==> config.mk <==
export PLATFORM = ihp-sg13g2
export DESIGN_NAME = mem_ctrl
export DESIGN_NICKNAME = d
export VERILOG_FILES = /design/src/rtl/mem_ctrl.sv
export SDC_FILE = /design/constraint.sdc
export NUM_CORES = 1
export LEC_CHECK = 0
export BUFFER_PORTS_ARGS = -buffer_cell sg13g2_buf_4
export CAP_MARGIN = 15
export CORE_AREA = 20 20 283 155
export CTS_CLUSTER_DIAMETER = 150
export DETAILED_ROUTE_END_ITERATION = 6
export DIE_AREA = 0 0 303 175
export PLACE_DENSITY = 0.78
export REMOVE_ABC_BUFFERS = 1
export SLEW_MARGIN = 10
export SYNTH_ARGS = -nofsm -noshare
export SYNTH_HDL_FRONTEND = slang
export SYNTH_SLANG_ARGS = --single-unit
==> constraint.sdc <==
create_clock -name clk -period 2.05 [get_ports clk]
set_input_delay 0.41 -clock clk [delete_from_list [all_inputs] [get_ports clk]]
set_output_delay 0.41 -clock clk [all_outputs]
set_load 0.02 [all_outputs]
==> src/rtl/mem_ctrl.sv <==
// mem_ctrl: byte-serial RAM port shared between instruction fetch and the
// load/store stage. Load/store has priority; multi-byte transfers are issued
// as consecutive byte cycles, little-endian, with one-cycle done pulses.
//
// state | meaning
// ------+-----------------------------------------------
// IDLE  | no transfer, arbitration of ls_req / if_req
// IF_RD | 4-byte instruction fetch in progress
// LS_RD | 1/2/4-byte load in progress
// LS_WR | 1/2/4-byte store in progress
module mem_ctrl #(
  parameter int ADDR_W = 32
) (
  input  logic              clk,
  input  logic              rst,
  input  logic              if_req,
  input  logic [ADDR_W-1:0] if_addr,
  input  logic              if_flush,
  output logic              if_done,
  output logic [31:0]       if_data,
  input  logic              ls_req,
  input  logic              ls_we,
  input  logic [1:0]        ls_len,
  input  logic [ADDR_W-1:0] ls_addr,
  input  logic [31:0]       ls_wdata,
  output logic              ls_done,
  output logic [31:0]       ls_rdata,
  output logic              mem_busy,
  output logic [ADDR_W-1:0] ram_a,
  output logic [7:0]        ram_dout,
  output logic              ram_wr,
  input  logic [7:0]        ram_din
);

  typedef enum logic [1:0] {IDLE, IF_RD, LS_RD, LS_WR} state_t;

  state_t      state;
  state_t      state_nxt;
  logic [2:0]  cnt;
  logic [2:0]  n_q;
  logic [2:0]  ls_n;
  logic [1:0]  rd_idx;
  logic [31:0] wdata_q;
  logic [31:0] asm_q;
  logic [31:0] asm_nxt;
  logic        ls_take;
  logic        if_take;
  logic        rd_last;
  logic        wr_last;

  // Byte count of a load/store; the unused encoding 10 behaves as a word.
  always_comb begin
    ls_n = 3'd4;
    if (ls_len == 2'b00)
      ls_n = 3'd1;
    else if (ls_len == 2'b01)
      ls_n = 3'd2;
  end

  // State register.
  always_ff @(posedge clk) begin
    if (!rst)
      state <= IDLE;
    else
      state <= state_nxt;
  end

  // Next state and arbitration; a requester whose done is high this cycle
  // still has its request up and must not be taken again.
  always_comb begin
    state_nxt = state;
    ls_take   = 1'b0;
    if_take   = 1'b0;
    rd_last   = 1'b0;
    wr_last   = 1'b0;
    case (state)
      IDLE: begin
        if (ls_req && !ls_done) begin
          ls_take   = 1'b1;
          state_nxt = ls_we ? LS_WR : LS_RD;
        end else if (if_req && !if_done && !if_flush) begin
          if_take   = 1'b1;
          state_nxt = IF_RD;
        end
      end
      IF_RD: begin
        if (if_flush) begin
          state_nxt = IDLE;
        end else if (cnt == n_q) begin
          rd_last   = 1'b1;
          state_nxt = IDLE;
        end
      end
      LS_RD: begin
        if (cnt == n_q) begin
          rd_last   = 1'b1;
          state_nxt = IDLE;
        end
      end
      LS_WR: begin
        if (cnt == n_q - 3'd1) begin
          wr_last   = 1'b1;
          state_nxt = IDLE;
        end
      end
      default: state_nxt = IDLE;
    endcase
  end

  // Merge the byte returned for the address issued one cycle earlier.
  always_comb begin
    rd_idx  = cnt[1:0] - 2'd1;
    asm_nxt = asm_q;
    asm_nxt[{rd_idx, 3'b000} +: 8] = ram_din;
  end

  // Datapath: latch the transfer at accept, step address and count, assemble
  // read data, publish results with the done pulse.
  always_ff @(posedge clk) begin
    if (!rst) begin
      cnt      <= 3'd0;
      n_q      <= 3'd0;
      wdata_q  <= 32'h0;
      asm_q    <= 32'h0;
      ram_a    <= '0;
      if_data  <= 32'h0;
      ls_rdata <= 32'h0;
      if_done  <= 1'b0;
      ls_done  <= 1'b0;
    end else begin
      if_done <= 1'b0;
      ls_done <= 1'b0;
      if (ls_take) begin
        ram_a   <= ls_addr;
        cnt     <= 3'd0;
        n_q     <= ls_n;
        wdata_q <= ls_wdata;
        asm_q   <= 32'h0;
      end else if (if_take) begin
        ram_a <= if_addr;
        cnt   <= 3'd0;
        n_q   <= 3'd4;
        asm_q <= 32'h0;
      end else if (state == LS_WR || state == LS_RD ||
                   (state == IF_RD && !if_flush)) begin
        cnt <= cnt + 3'd1;
        if (cnt < n_q - 3'd1)
          ram_a <= ram_a + ADDR_W'(1);
        if (state != LS_WR && cnt != 3'd0)
          asm_q <= asm_nxt;
        if (rd_last && state == IF_RD) begin
          if_data <= asm_nxt;
          if_done <= 1'b1;
        end
        if (rd_last && state == LS_RD) begin
          ls_rdata <= asm_nxt;
          ls_done  <= 1'b1;
        end
        if (wr_last)
          ls_done <= 1'b1;
      end
    end
  end

  // RAM write strobe and data; blanked while reset is held so a store that
  // is being abandoned never commits another byte.
  always_comb begin
    mem_busy = (state != IDLE);
    ram_wr   = (state == LS_WR) && rst;
    ram_dout = ram_wr ? wdata_q[{cnt[1:0], 3'b000} +: 8] : 8'h00;
  end

endmodule

Word-level counts from Yosys, hierarchy flattened. Index checks and enable logic that the tools add are counted. Widths: inputs -> output; s select.

Word-level logic and storage cells: 89. Input port bits: 112. RAM bits: 0. Memories kept: 0. Output and inout bits: 108. ROM bits: 0. Latch bits: 0. Register bits: 170.

Multiply operators: 0. Add/sub/neg operators: 5. Muxes and demuxes: 30. Equality and inequality tests: 9. Magnitude comparators: 1. Div/mod/pow operators: 0. Reductions and logical operators: 27. Shift-type cells: 3. Bitwise operators: 4.

Operator list (count): $mux 32 (4); $add 32x1->32 const B (1); $bwmux 32 (1); $shift 8x7->32 const A (1); $shiftx 32x6->8 (1); $shiftx 8x7->32 (1); $mux 1 (13); $mux 3 (4); $mux 2 (5); $reduce_bool 3->1 (3); $logic_and 1x1->1 (8); $mux 8 (1); $pmux 2 s4 (1); $reduce_and 4->1 (2); $neg 5->7 (1); $eq 3x3->1 (2); $reduce_and 2->1 (3); $eq 2x1->1 const B (2); $eq 2x2->1 const B (2); $logic_not 2->1 (2); $ne 2x2->1 const B (2); $not 1->1 (4); $reduce_bool 2->1 (2); $reduce_or 4->1 (1); 9 further kinds (12).

Depth between registers and ports, before layout. Gate-level depths: netlist (run 1).

Depth after elaboration: 8. Mapped depth: 11. Depth with buffers taken out: 7.

Worst setup path after synthesis (run 1). Ideal clock, no wire load.

Path type: input-to-reg. Start: input if_flush. End: register ram_a[24]. Data required time: 1.912 ns. Cell stages on the path: 10. Buffers on the path: 4. Arrival time: 1.380 ns. Slack: 0.531 ns. Setup time: 0.138 ns. Path through: buf_2 -> nand2b_2 -> and2_1 -> a221oi_1 -> buf_4 -> a21o_1 -> buf_2 -> buf_8 -> nand2_1 -> a221oi_1.

Cells in the longest elaborated chain, start to end: 7. Elaborated cells on any way between the ends: 12. Those cells by class: mux (5); reduce/logical (7).

Ends and longest elaborated chain: start, declared (line 18) `input logic if_flush,`; $logic_not 1->1 * (line 81, 145); $logic_and 1x1->1 (line 81) `end else if (if_req && !if_done && !if_flush) begin`; $mux 1 (line 81); $mux 1 (line 78) `if (ls_req && !ls_done) begin`; $mux 1 (line 76) `case (state)`; $reduce_bool 3->1 (no source line) / $mux 32 (equally long branches); $reduce_and 2->1 (no source line) / $mux 32 (equally long branches); end signal, assigned (line 134) `ram_a <= ls_addr;`; end signal, assigned (line 140) `ram_a <= if_addr;`; end signal, assigned (line 148) `ram_a <= ram_a + ADDR_W'(1);`; end, declared (line 29) `output logic [ADDR_W-1:0] ram_a,`.

Every way passes the cells marked *; elsewhere a longest branch is shown, timed or not. A chain may end at the register's enable or synchronous reset.

Worst setup path in the final report (run 1).
Start: register cnt[0]. End: output ram_dout[7].

Cells in the longest elaborated chain, start to end: 2.

Ends and longest elaborated chain: start, declared (line 39) `logic [2:0] cnt;`; start signal, assigned (line 146) `cnt <= cnt + 3'd1;`; $shiftx 32x6->8 (line 170) `ram_dout = ram_wr ? wdata_q[{cnt[1:0], 3'b000} +: 8] : 8'h00;`; $mux 8 (line 170); end, declared (line 30) `output logic [7:0] ram_dout,`.

Every way passes these cells.

==> results of run 1 <==
## worst register-to-register path: stages, from the launching register on
cell and delay (ns):
dfrbpq_1 0.27, nand4_1 0.35, nor4_2 0.32, nand4_1 0.25, or2_1 0.17, a21o_1 0.12, a221oi_1 0.13
## cell type report
| type | instances | area, um^2 | share of cell area (%) |
|---|---|---|---|
| Sequential cell | 170 | 8330 | 36.4 |
| Clock buffer | 49 | 1500 | 6.58 |
| Multi-Input combinational cell | 752 | 7440 | 32.6 |
| Timing Repair Buffer | 344 | 4140 | 18.1 |
| Tie cell | 170 | 1230 | 5.40 |
| Clock inverter | 10 | 54.4 | 0.238 |
| Inverter | 28 | 154 | 0.675 |
## worst max path at each step
stage | from | to | cells after the start
6_report | cnt[0]$_SDFFE_PP0P_ | ram_dout[7] | 4
5_1_grt | cnt[0]$_SDFFE_PP0P_ | ram_dout[7] | 4
4_1_cts | cnt[0]$_SDFFE_PP0P_ | ram_dout[7] | 4
3_5_place_dp | if_flush | ram_a[20]$_SDFFE_PN0P_ | 9
3_3_place_gp | ls_req | wdata_q[15]$_SDFFE_PN0P_ | 8
2_1_floorplan | ls_req | ram_a[27]$_SDFFE_PN0P_ | 6
## kinds of logic (layout without fill, tap and decap cells)
group / Yosys count / in the layout / synth area share [%]
compound gates: 209 / 209 / 12.3
xor+xnor: 14 / 14 / 1.19
buf+inv: 136 / 431 / 7.88
flops: 170 / 170 / 48.6
mux: 40 / 40 / 5.17
other cells: 1 / 170 / 0.0424
simple gates: 489 / 489 / 24.8
## cells in the mapped netlist, types with 24 or more instances
cell type and instances:
nand2_1 125, nand2b_1 44, dfrbpq_1 170, o21ai_1 52, nor2b_1 77, a21oi_1 104
mux2_1 32, nor2_1 87, nor3_1 71, buf_2 44, inv_1 27, a221oi_1 24
buf_1 35
## sequential cells by signal, indices dropped and copies added (netlist names)
register and cells:
n_q 3, if_data 32, cnt 3, ls_rdata 32
ls_done 1, wdata_q 32, if_done 1, state 2
ram_a 32, asm_q 32
## metal layers
| metal | GRT usage (%) | up-vias | wire length, um |
|---|---|---|---|
| Metal1 | - | 4507 | - |
| Metal2 | 24.3 | 3770 | 21000 |
| Metal3 | 16.6 | 191 | 18400 |
| Metal4 | 0.171 | 4 | 1070 |
| Metal5 | 0 | - | 29 |
## per-stage QoR
step | setup WS (ns) | utilization (%)
2_1_floorplan | -1.13 | -
3_3_place_gp | 0.259 | 61.3
3_5_place_dp | 0.199 | 61.3
4_1_cts | 0.0995 | 65.8
5_1_grt | 0.0540 | 65.8
6_report | 0.117 | 65.8
## power groups by stage
stage / registers, W / clock network [W] / logic, W
6_report: 0.00502 / 0.00345 / 0.00159
5_1_grt: 0.00504 / 0.00363 / 0.00174
4_1_cts: 0.00502 / 0.00348 / 0.00159
3_5_place_dp: 0.00506 / 0 / 0.00158
3_3_place_gp: 0.00505 / 0 / 0.00155
2_1_floorplan: 0.00514 / 0 / 0.000744
==> impl_metrics.tcl, run 1 <==
set metrics [dict create \
    max_cap_violations 0 \
    final_common_cell "buf_4" \
    gp_congestion 0.528 \
    dieArea_um2 53000 \
    drv_slew 0 \
    post_cts.repair.setup_buffers 0 \
    clk_latency_ns 0.37 \
    rsz0062_at_grt "no" \
    cts_tree "built" \
    seqPwrFrac_pct 49.9 \
    worst-r2r-cell-count 6 \
    ys_types 41 \
    fin_skew_ns 0.00887 \
    r2r_start "ram_a[1]$_SDFFE_PN0P_" \
    dp_cells 1464 \
    power_density_nw_per_um2 440 \
    drv_fanout 1 \
    insertedDiodeCount 0 \
    synth_top_area_share_pct 48.6 \
    clock_sinks 170 \
    first_pass_iters 5 \
    relSlewSlack_pct 82.6 \
    syn_avg_cell_area_um2 16.2 \
    die_y_um 175 \
    path_max_fanout 8 \
    syn_area_um2 17100 \
    grt_max_degree 17 \
    io_buffer_count 219 \
    critPathKind "reg -> out" \
    power.leakage_nw 895 \
    hold_violations 0 \
    instances_no_fill 1523 \
    placed_area_um2 21300 \
    cp-start-kind "flip-flop" \
    coreArea_um2 34700 \
    ys_ff_latch 170 \
    grt_pass1_vias 8953 \
    gr-total-overflow 0 \
    vias_per_cell 5.56 \
    drive_gt1_share_pct 19.2 \
    root_buffer "buf_8" \
    nWellTaps 0 \
    wirelength_um 40500 \
    cts_resized 0 \
    holdBufCountCts 0 \
    cp_slowest_cell "buf_1" \
    slowest_delay_ns 0.38 \
    grt_first_pass_wirelength_um 63100 \
    clockPowerShare_pct 34.3 \
    cts_max_level 5 \
    synth_cells 1059 \
    worst_pin_slew_ns 0.437 \
    crit_family "buffers and inverters" \
    cp.arrival_ns 1.52 \
    setup_viol 0 \
    dieWidth_um 303 \
    nets 1627 \
    worstHoldPathCells 3 \
    final_cell_mix "buf_4 (220), dfrbpq_1 (170), tiehi (170), nand2_1 (125), buf_1 (114)" \
    stdcell_area_um2 22900 \
    ant_nets 0 \
    hold_start "ls_wdata[9]" \
    path_clk_slew_ns 0.03 \
    power.switching_w 0.00212 \
    drc 0 \
    combinationalPowerShare_pct 15.8 \
    routedWlPerCell_um 26.6 \
    start_util_pct 49.3 \
    fill_cells 1752 \
    ys_seq_area_share_pct 48.6 \
    drtIter0Drc 516 \
    setup_tns_ns 0 \
    endpoint_kind "output pin" \
    area_growth_pct 33.5 \
    fmax_mhz 517 \
    post-route-min-period_ns 1.93 \
    violations "max-fanout violations" \
    status "finished, violations left" \
    hold_class "in -> reg" \
    path_cells "buf_1 -> mux4_1 -> nor2b_1 -> buf_4" \
    r2r_setup_slack_ns 0.30 \
    synth_area_leaders "dfrbpq_1 (49%), a21oi_1 (5.5%), nand2_1 (5.3%), nor2b_1 (4.1%), nor3_1 (3.8%)" \
    yosysTopAreaCell "dfrbpq_1" \
    route.vias.total 8472 \
    hpwlAfterDp_um 32600 \
    rows 35 \
    irDropWorstVdd_v 0.00910 \
    worstPathRequired_ns 1.64 \
    min_period_over_period_pct 94.3 \
    antenna_found_initial 0 \
    ys.warnings.count 1 \
    netSwitchingFraction_pct 21.1 \
    worstReg2RegEnd "ram_a[22]$_SDFFE_PN0P_" \
    cp.buffers_inverters 2 \
    hold_end "wdata_q[9]$_SDFFE_PN0P_" \
    p_total_w 0.0100 \
    grt_use_total_pct 10.1 \
    cts_buffers 49 \
    synthFlopType "dfrbpq_1" \
    hold_slack_ns 0.207 \
    ios 220 \
    p_int_w 0.00793 \
    clock_path_buffers 3 \
]
No activity file was read; power rests on OpenSTA's default activity.
==> run 2, diff against run 1 <==
--- a/config.mk
+++ b/config.mk
@@ -11,7 +11,7 @@
 export CTS_CLUSTER_DIAMETER = 150
 export DETAILED_ROUTE_END_ITERATION = 6
 export DIE_AREA = 0 0 303 175
-export PLACE_DENSITY = 0.78
+export PLACE_DENSITY_LB_ADDON = 0.3
 export REMOVE_ABC_BUFFERS = 1
 export SLEW_MARGIN = 10
 export SYNTH_ARGS = -nofsm -noshare
==> constraint.sdc (replaced) <==
create_clock -name clk -period 1.58 [get_ports clk]
set_input_delay 0.316 -clock clk [delete_from_list [all_inputs] [get_ports clk]]
set_output_delay 0.316 -clock clk [all_outputs]
set_load 0.02 [all_outputs]
==> impl_metrics.tcl, run 2 (synthesized netlist as in run 1, its figures left out) <==
set metrics [dict create \
    worst-r2r-cell-count 8 \
    cts_buffers 49 \
    fin_skew_ns 0.0101 \
    routedLengthmetal2_um 21500 \
    ios 220 \
    start_util_pct 49.3 \
    grt_first_pass_wirelength_um 64500 \
    r2r_setup_slack_ns 0.05 \
    final_cell_mix "buf_4 (228), tiehi (170), dfrbpq_1 (166), buf_1 (133), nand2_1 (125)" \
    p_total_w 0.0132 \
    routedWlPerCell_um 26.3 \
    cp.arrival_ns 1.76 \
    setup_viol 0 \
    gp_congestion 0.529 \
    drtIter0Drc 438 \
    power.leakage_nw 858 \
    grt_max_degree 17 \
    worstReg2RegEnd "ram_a[20]$_SDFFE_PN0P_" \
    clk_latency_ns 0.37 \
    dp_slack_ns -0.0848 \
    holdBufCountCts 0 \
    dieWidth_um 303 \
    irDropWorstVdd_v 0.0131 \
    route.vias.total 8727 \
    antenna_found_initial 0 \
    status "finished, violations left" \
    critPathKind "reg -> reg" \
    wirelength_um 41700 \
    insertedDiodeCount 0 \
    cp_slowest_cell "dfrbpq_1" \
    gr-total-overflow 0 \
    vias_per_cell 5.51 \
    hold_slack_ns 0.116 \
    rows 35 \
    endpoint_kind "flip-flop" \
    hold_end "wdata_q[12]$_SDFFE_PN0P_" \
    relSlewSlack_pct 88.2 \
    r2r_start "ram_a[13]$_SDFFE_PN0P_" \
    first_pass_iters 5 \
    root_buffer "buf_8" \
    setup_ws_ns 0.0525 \
    metal4WireLength_um 1070 \
    hold_start "ls_wdata[12]" \
    drv_fanout 1 \
    grt_use_total_pct 10.3 \
    drive_gt1_share_pct 21.6 \
    slowest_delay_ns 0.23 \
    nWellTaps 0 \
    drc 0 \
    ant_nets 0 \
    cts_max_level 5 \
    die_y_um 175 \
    cpMostUsedCell "buf_1" \
    nets 1689 \
    clock_path_buffers 3 \
    worstHoldPathCells 3 \
    max_cap_violations 0 \
    cts_tree "built" \
    grt_pass1_vias 9291 \
    cp-start-kind "flip-flop" \
    setup_tns_ns 0 \
    path_clk_slew_ns 0.03 \
    worst_pin_slew_ns 0.297 \
    stdcell_area_um2 23700 \
    fmax_mhz 655 \
    post-route-min-period_ns 1.53 \
    hpwlAfterDp_um 33100 \
    violations "max-fanout violations" \
    final_common_cell "buf_4" \
    io_buffer_count 219 \
    power_density_nw_per_um2 558 \
    hold_violations 0 \
    dieArea_um2 53000 \
    path_cells "nand4_1 -> buf_1 -> nor4_2 -> buf_8 -> buf_1 -> nand3_1 -> a21o_1 -> a221oi_1" \
    area_growth_pct 38.4 \
    routed-wl-metal3_um 19000 \
    placed_area_um2 21900 \
    drv_slew 0 \
    path_max_fanout 7 \
    worstPathRequired_ns 1.81 \
    min_period_over_period_pct 96.7 \
    clock_sinks 170 \
    hold_class "in -> reg" \
    coreArea_um2 34700 \
]
-- run 2: worst max-delay path by stage --
stage / endpoint / from / cells after the start
floorplan: ram_a[27]$_SDFFE_PN0P_ / state[1]$_SDFFE_PN0P_ / 7
global placement: ram_a[3]$_SDFFE_PN0P_ / ls_req / 9
detailed placement: wdata_q[4]$_SDFFE_PN0P_ / ls_req / 9
CTS: ram_dout[1] / cnt[0]$_SDFFE_PP0P_ / 5
global route: ram_a[20]$_SDFFE_PN0P_ / ram_a[3]$_SDFFE_PN0P_ / 7
finish: ram_a[20]$_SDFFE_PN0P_ / ram_a[13]$_SDFFE_PN0P_ / 8
-- run 2: layout make-up --
class / instances / area, um^2
multi-input cells: 752 / 7460
clock buffers: 49 / 1500
flip-flops and latches: 170 / 8340
tie cells: 170 / 1230
inverters: 28 / 154
repair buffers: 406 / 4960
clock inverters: 10 / 54.4
fillers: 1704 / 11000
-- run 2: per-layer routing --
metal / track usage [%] / part of all wire [%] / up-vias
Metal1: - / - / 4638
Metal2: 24.4 / 52 / 3913
Metal3: 17.3 / 46 / 171
Metal4: 0.245 / 2.6 / 5
Metal5: 0 / 0.079 / -
-- run 2: power breakdown --
| group | internal [W] | total [W] | switching (W) |
|---|---|---|---|
| Clock | 0.00302 | 0.00447 | 0.00145 |
| Sequential | 0.00632 | 0.00649 | 0.000173 |
| Combinational | 0.00109 | 0.00227 | 0.00117 |
| Total | 0.0104 | 0.0132 | 0.00279 |
-- run 2: worst max-delay path, delay by kind of cell, from the launching register on --
family                 cells  cell delay, ns
AOI/OAI and AO/OA          2            0.27
buffers and inverters      3            0.39
DFF                        1            0.23
and+or+nand+nor            3            0.50
-- run 2: through the flow --
step | std cells | util [%]
after floorplan | 1120 | -
after global placement | 1511 | 63.2
after detailed placement | 1511 | 63.2
after CTS | 1572 | 67.8
after global routing | 1585 | 68.2
final | 1585 | 68.2
-- run 2: timing repair --
item	in CTS	in global routing
pin swaps	1	7
gates resized for setup	7	6
setup endpoints to repair	8	75
setup buffers	2	13
==> run 3, diff against run 2 <==
==> constraint.sdc (replaced) <==
create_clock -name clk -period 1.58 [get_ports clk]
set_input_delay 0.158 -clock clk [delete_from_list [all_inputs] [get_ports clk]]
set_output_delay 0.158 -clock clk [all_outputs]
set_load 0.02 [all_outputs]
==> impl_metrics.tcl, run 3 (synthesized netlist as in run 1, its figures left out) <==
set metrics [dict create \
    drv_fanout 1 \
    rows 35 \
    path_max_fanout 8 \
    hold_class "in -> reg" \
    critPathKind "reg -> reg" \
    setup_viol 0 \
    crit_start "ram_a[13]$_SDFFE_PN0P_" \
    setup_ws_ns 0.0690 \
    clk_latency_ns 0.37 \
    final_common_cell "buf_4" \
    cp-start-kind "flip-flop" \
    insertedDiodeCount 0 \
    drc 0 \
    ios 220 \
    clock_path_buffers 3 \
    r2r_setup_slack_ns 0.07 \
    first_pass_iters 4 \
    power_density_nw_per_um2 548 \
    routed-wl-metal3_um 19200 \
    start_util_pct 49.3 \
    vias_per_cell 5.55 \
    route.vias.total 8954 \
    fin_skew_ns 0.00782 \
    hpwlAfterDp_um 33600 \
    post-route-min-period_ns 1.51 \
    dieArea_um2 53000 \
    nets 1717 \
    cts_max_level 5 \
    grt_use_total_pct 10.7 \
    max_cap_violations 0 \
    violations "max-fanout violations" \
    routedWlPerCell_um 26.9 \
    endpoint_kind "flip-flop" \
    io_buffer_count 219 \
    hold_start "ls_addr[3]" \
    ant_nets 0 \
    final_cell_mix "buf_4 (228), tiehi (170), dfrbpq_1 (169), nand2_1 (125), buf_1 (122)" \
    worst_pin_slew_ns 0.364 \
    cts_buffers 49 \
    path_clk_slew_ns 0.03 \
    cts_tree "built" \
    dieWidth_um 303 \
    stdcell_area_um2 24100 \
    gp_congestion 0.532 \
    clock_sinks 170 \
    cp.arrival_ns 1.74 \
    dp_slack_ns 0.00986 \
    worstPathRequired_ns 1.81 \
    hold_end "ram_a[3]$_SDFFE_PN0P_" \
    r2r_start "ram_a[13]$_SDFFE_PN0P_" \
    die_y_um 175 \
    worstHoldPathCells 3 \
    relSlewSlack_pct 85.5 \
    nWellTaps 0 \
    irDropWorstVdd_v 0.0102 \
    antenna_found_initial 0 \
    area_growth_pct 41.0 \
    root_buffer "buf_8" \
    wirelength_um 43400 \
    grt_max_degree 17 \
    worst-r2r-cell-count 7 \
    routedLengthmetal2_um 22900 \
    gr-total-overflow 0 \
    drtIter0Drc 566 \
    power.leakage_nw 841 \
    coreArea_um2 34700 \
    fmax_mhz 662 \
    worstReg2RegEnd "ram_a[22]$_SDFFE_PN0P_" \
    drv_slew 0 \
    drive_gt1_share_pct 20.2 \
    min_period_over_period_pct 95.6 \
    placed_area_um2 21600 \
    hold_violations 0 \
    status "finished, violations left" \
    grt_pass1_vias 9438 \
    metal4WireLength_um 1310 \
    grt_first_pass_wirelength_um 66700 \
]
[run 3: changes by cell type in the layout (fill, tap and decap cells not counted), sizes merged]
cell / previous run / this run
dlygate4sd3: 0 / 54
buf: 455 / 429
[run 3: layout make-up]
type / instances / area, um^2
Fill cell: 1668 / 10600
Sequential cell: 170 / 8330
Inverter: 28 / 154
Tie cell: 170 / 1230
Clock buffer: 49 / 1500
Timing Repair Buffer: 434 / 5410
Multi-Input combinational cell: 752 / 7470
Clock inverter: 10 / 54.4
[run 3: critical path: stages, from the launching register on]
cell and delay (ns):
dfrbpq_1 0.23, nand4_1 0.22, nor4_2 0.24, buf_8 0.14
nand4_1 0.14, or2_1 0.15, a21o_1 0.12, a221oi_1 0.11
[run 3: how the worst max path moves through the flow]
stage | end | slack [ns]
finish | ram_a[22]$_SDFFE_PN0P_ | 0.07
global route | ram_a[13]$_SDFFE_PN0P_ | -0.005
CTS | ram_a[10]$_SDFFE_PN0P_ | 0.01
detailed placement | ram_a[10]$_SDFFE_PN0P_ | 0.01
global placement | ram_a[9]$_SDFFE_PN0P_ | 0.08
floorplan | ram_a[27]$_SDFFE_PN0P_ | -1.53
[run 3: stage by stage]
step / util (%) / hold slack, ns / instances / TNS [ns] / total power (W)
6_report: 69.5 / 0.0313 / 1613 / 0 / 0.0132
3_5_place_dp: 62.1 / 0.289 / 1492 / 0 / 0.00867
3_3_place_gp: 62.1 / 0.287 / 1492 / 0 / 0.00862
4_1_cts: 69.2 / 0.00138 / 1605 / 0 / 0.0132
2_1_floorplan: - / 0.245 / 1120 / -132.78 / 0.00764
5_1_grt: 69.5 / 0.00272 / 1613 / -0.00529 / 0.0137
[run 3: timing repair]
action,CTS,global route
setup buffers,1,7
gates cloned,0,0
pin swaps,1,5
endpoints found under the hold margin,70,1
setup endpoints to repair,9,36
hold buffers,53,1
gates resized for setup,4,10
[run 3: layer usage]
metal / track usage (%) / part of all wire, %
Metal5: 0 / 0.032
Metal2: 26.1 / 53
Metal4: 0.147 / 3.0
Metal3: 17.4 / 44
[run 3: where the power goes]
| group | switching (W) | total (W) | internal, W |
|---|---|---|---|
| clock network | 0.00146 | 0.00448 | 0.00302 |
| logic | 0.00121 | 0.00228 | 0.00107 |
| registers | 0.000155 | 0.00647 | 0.00631 |
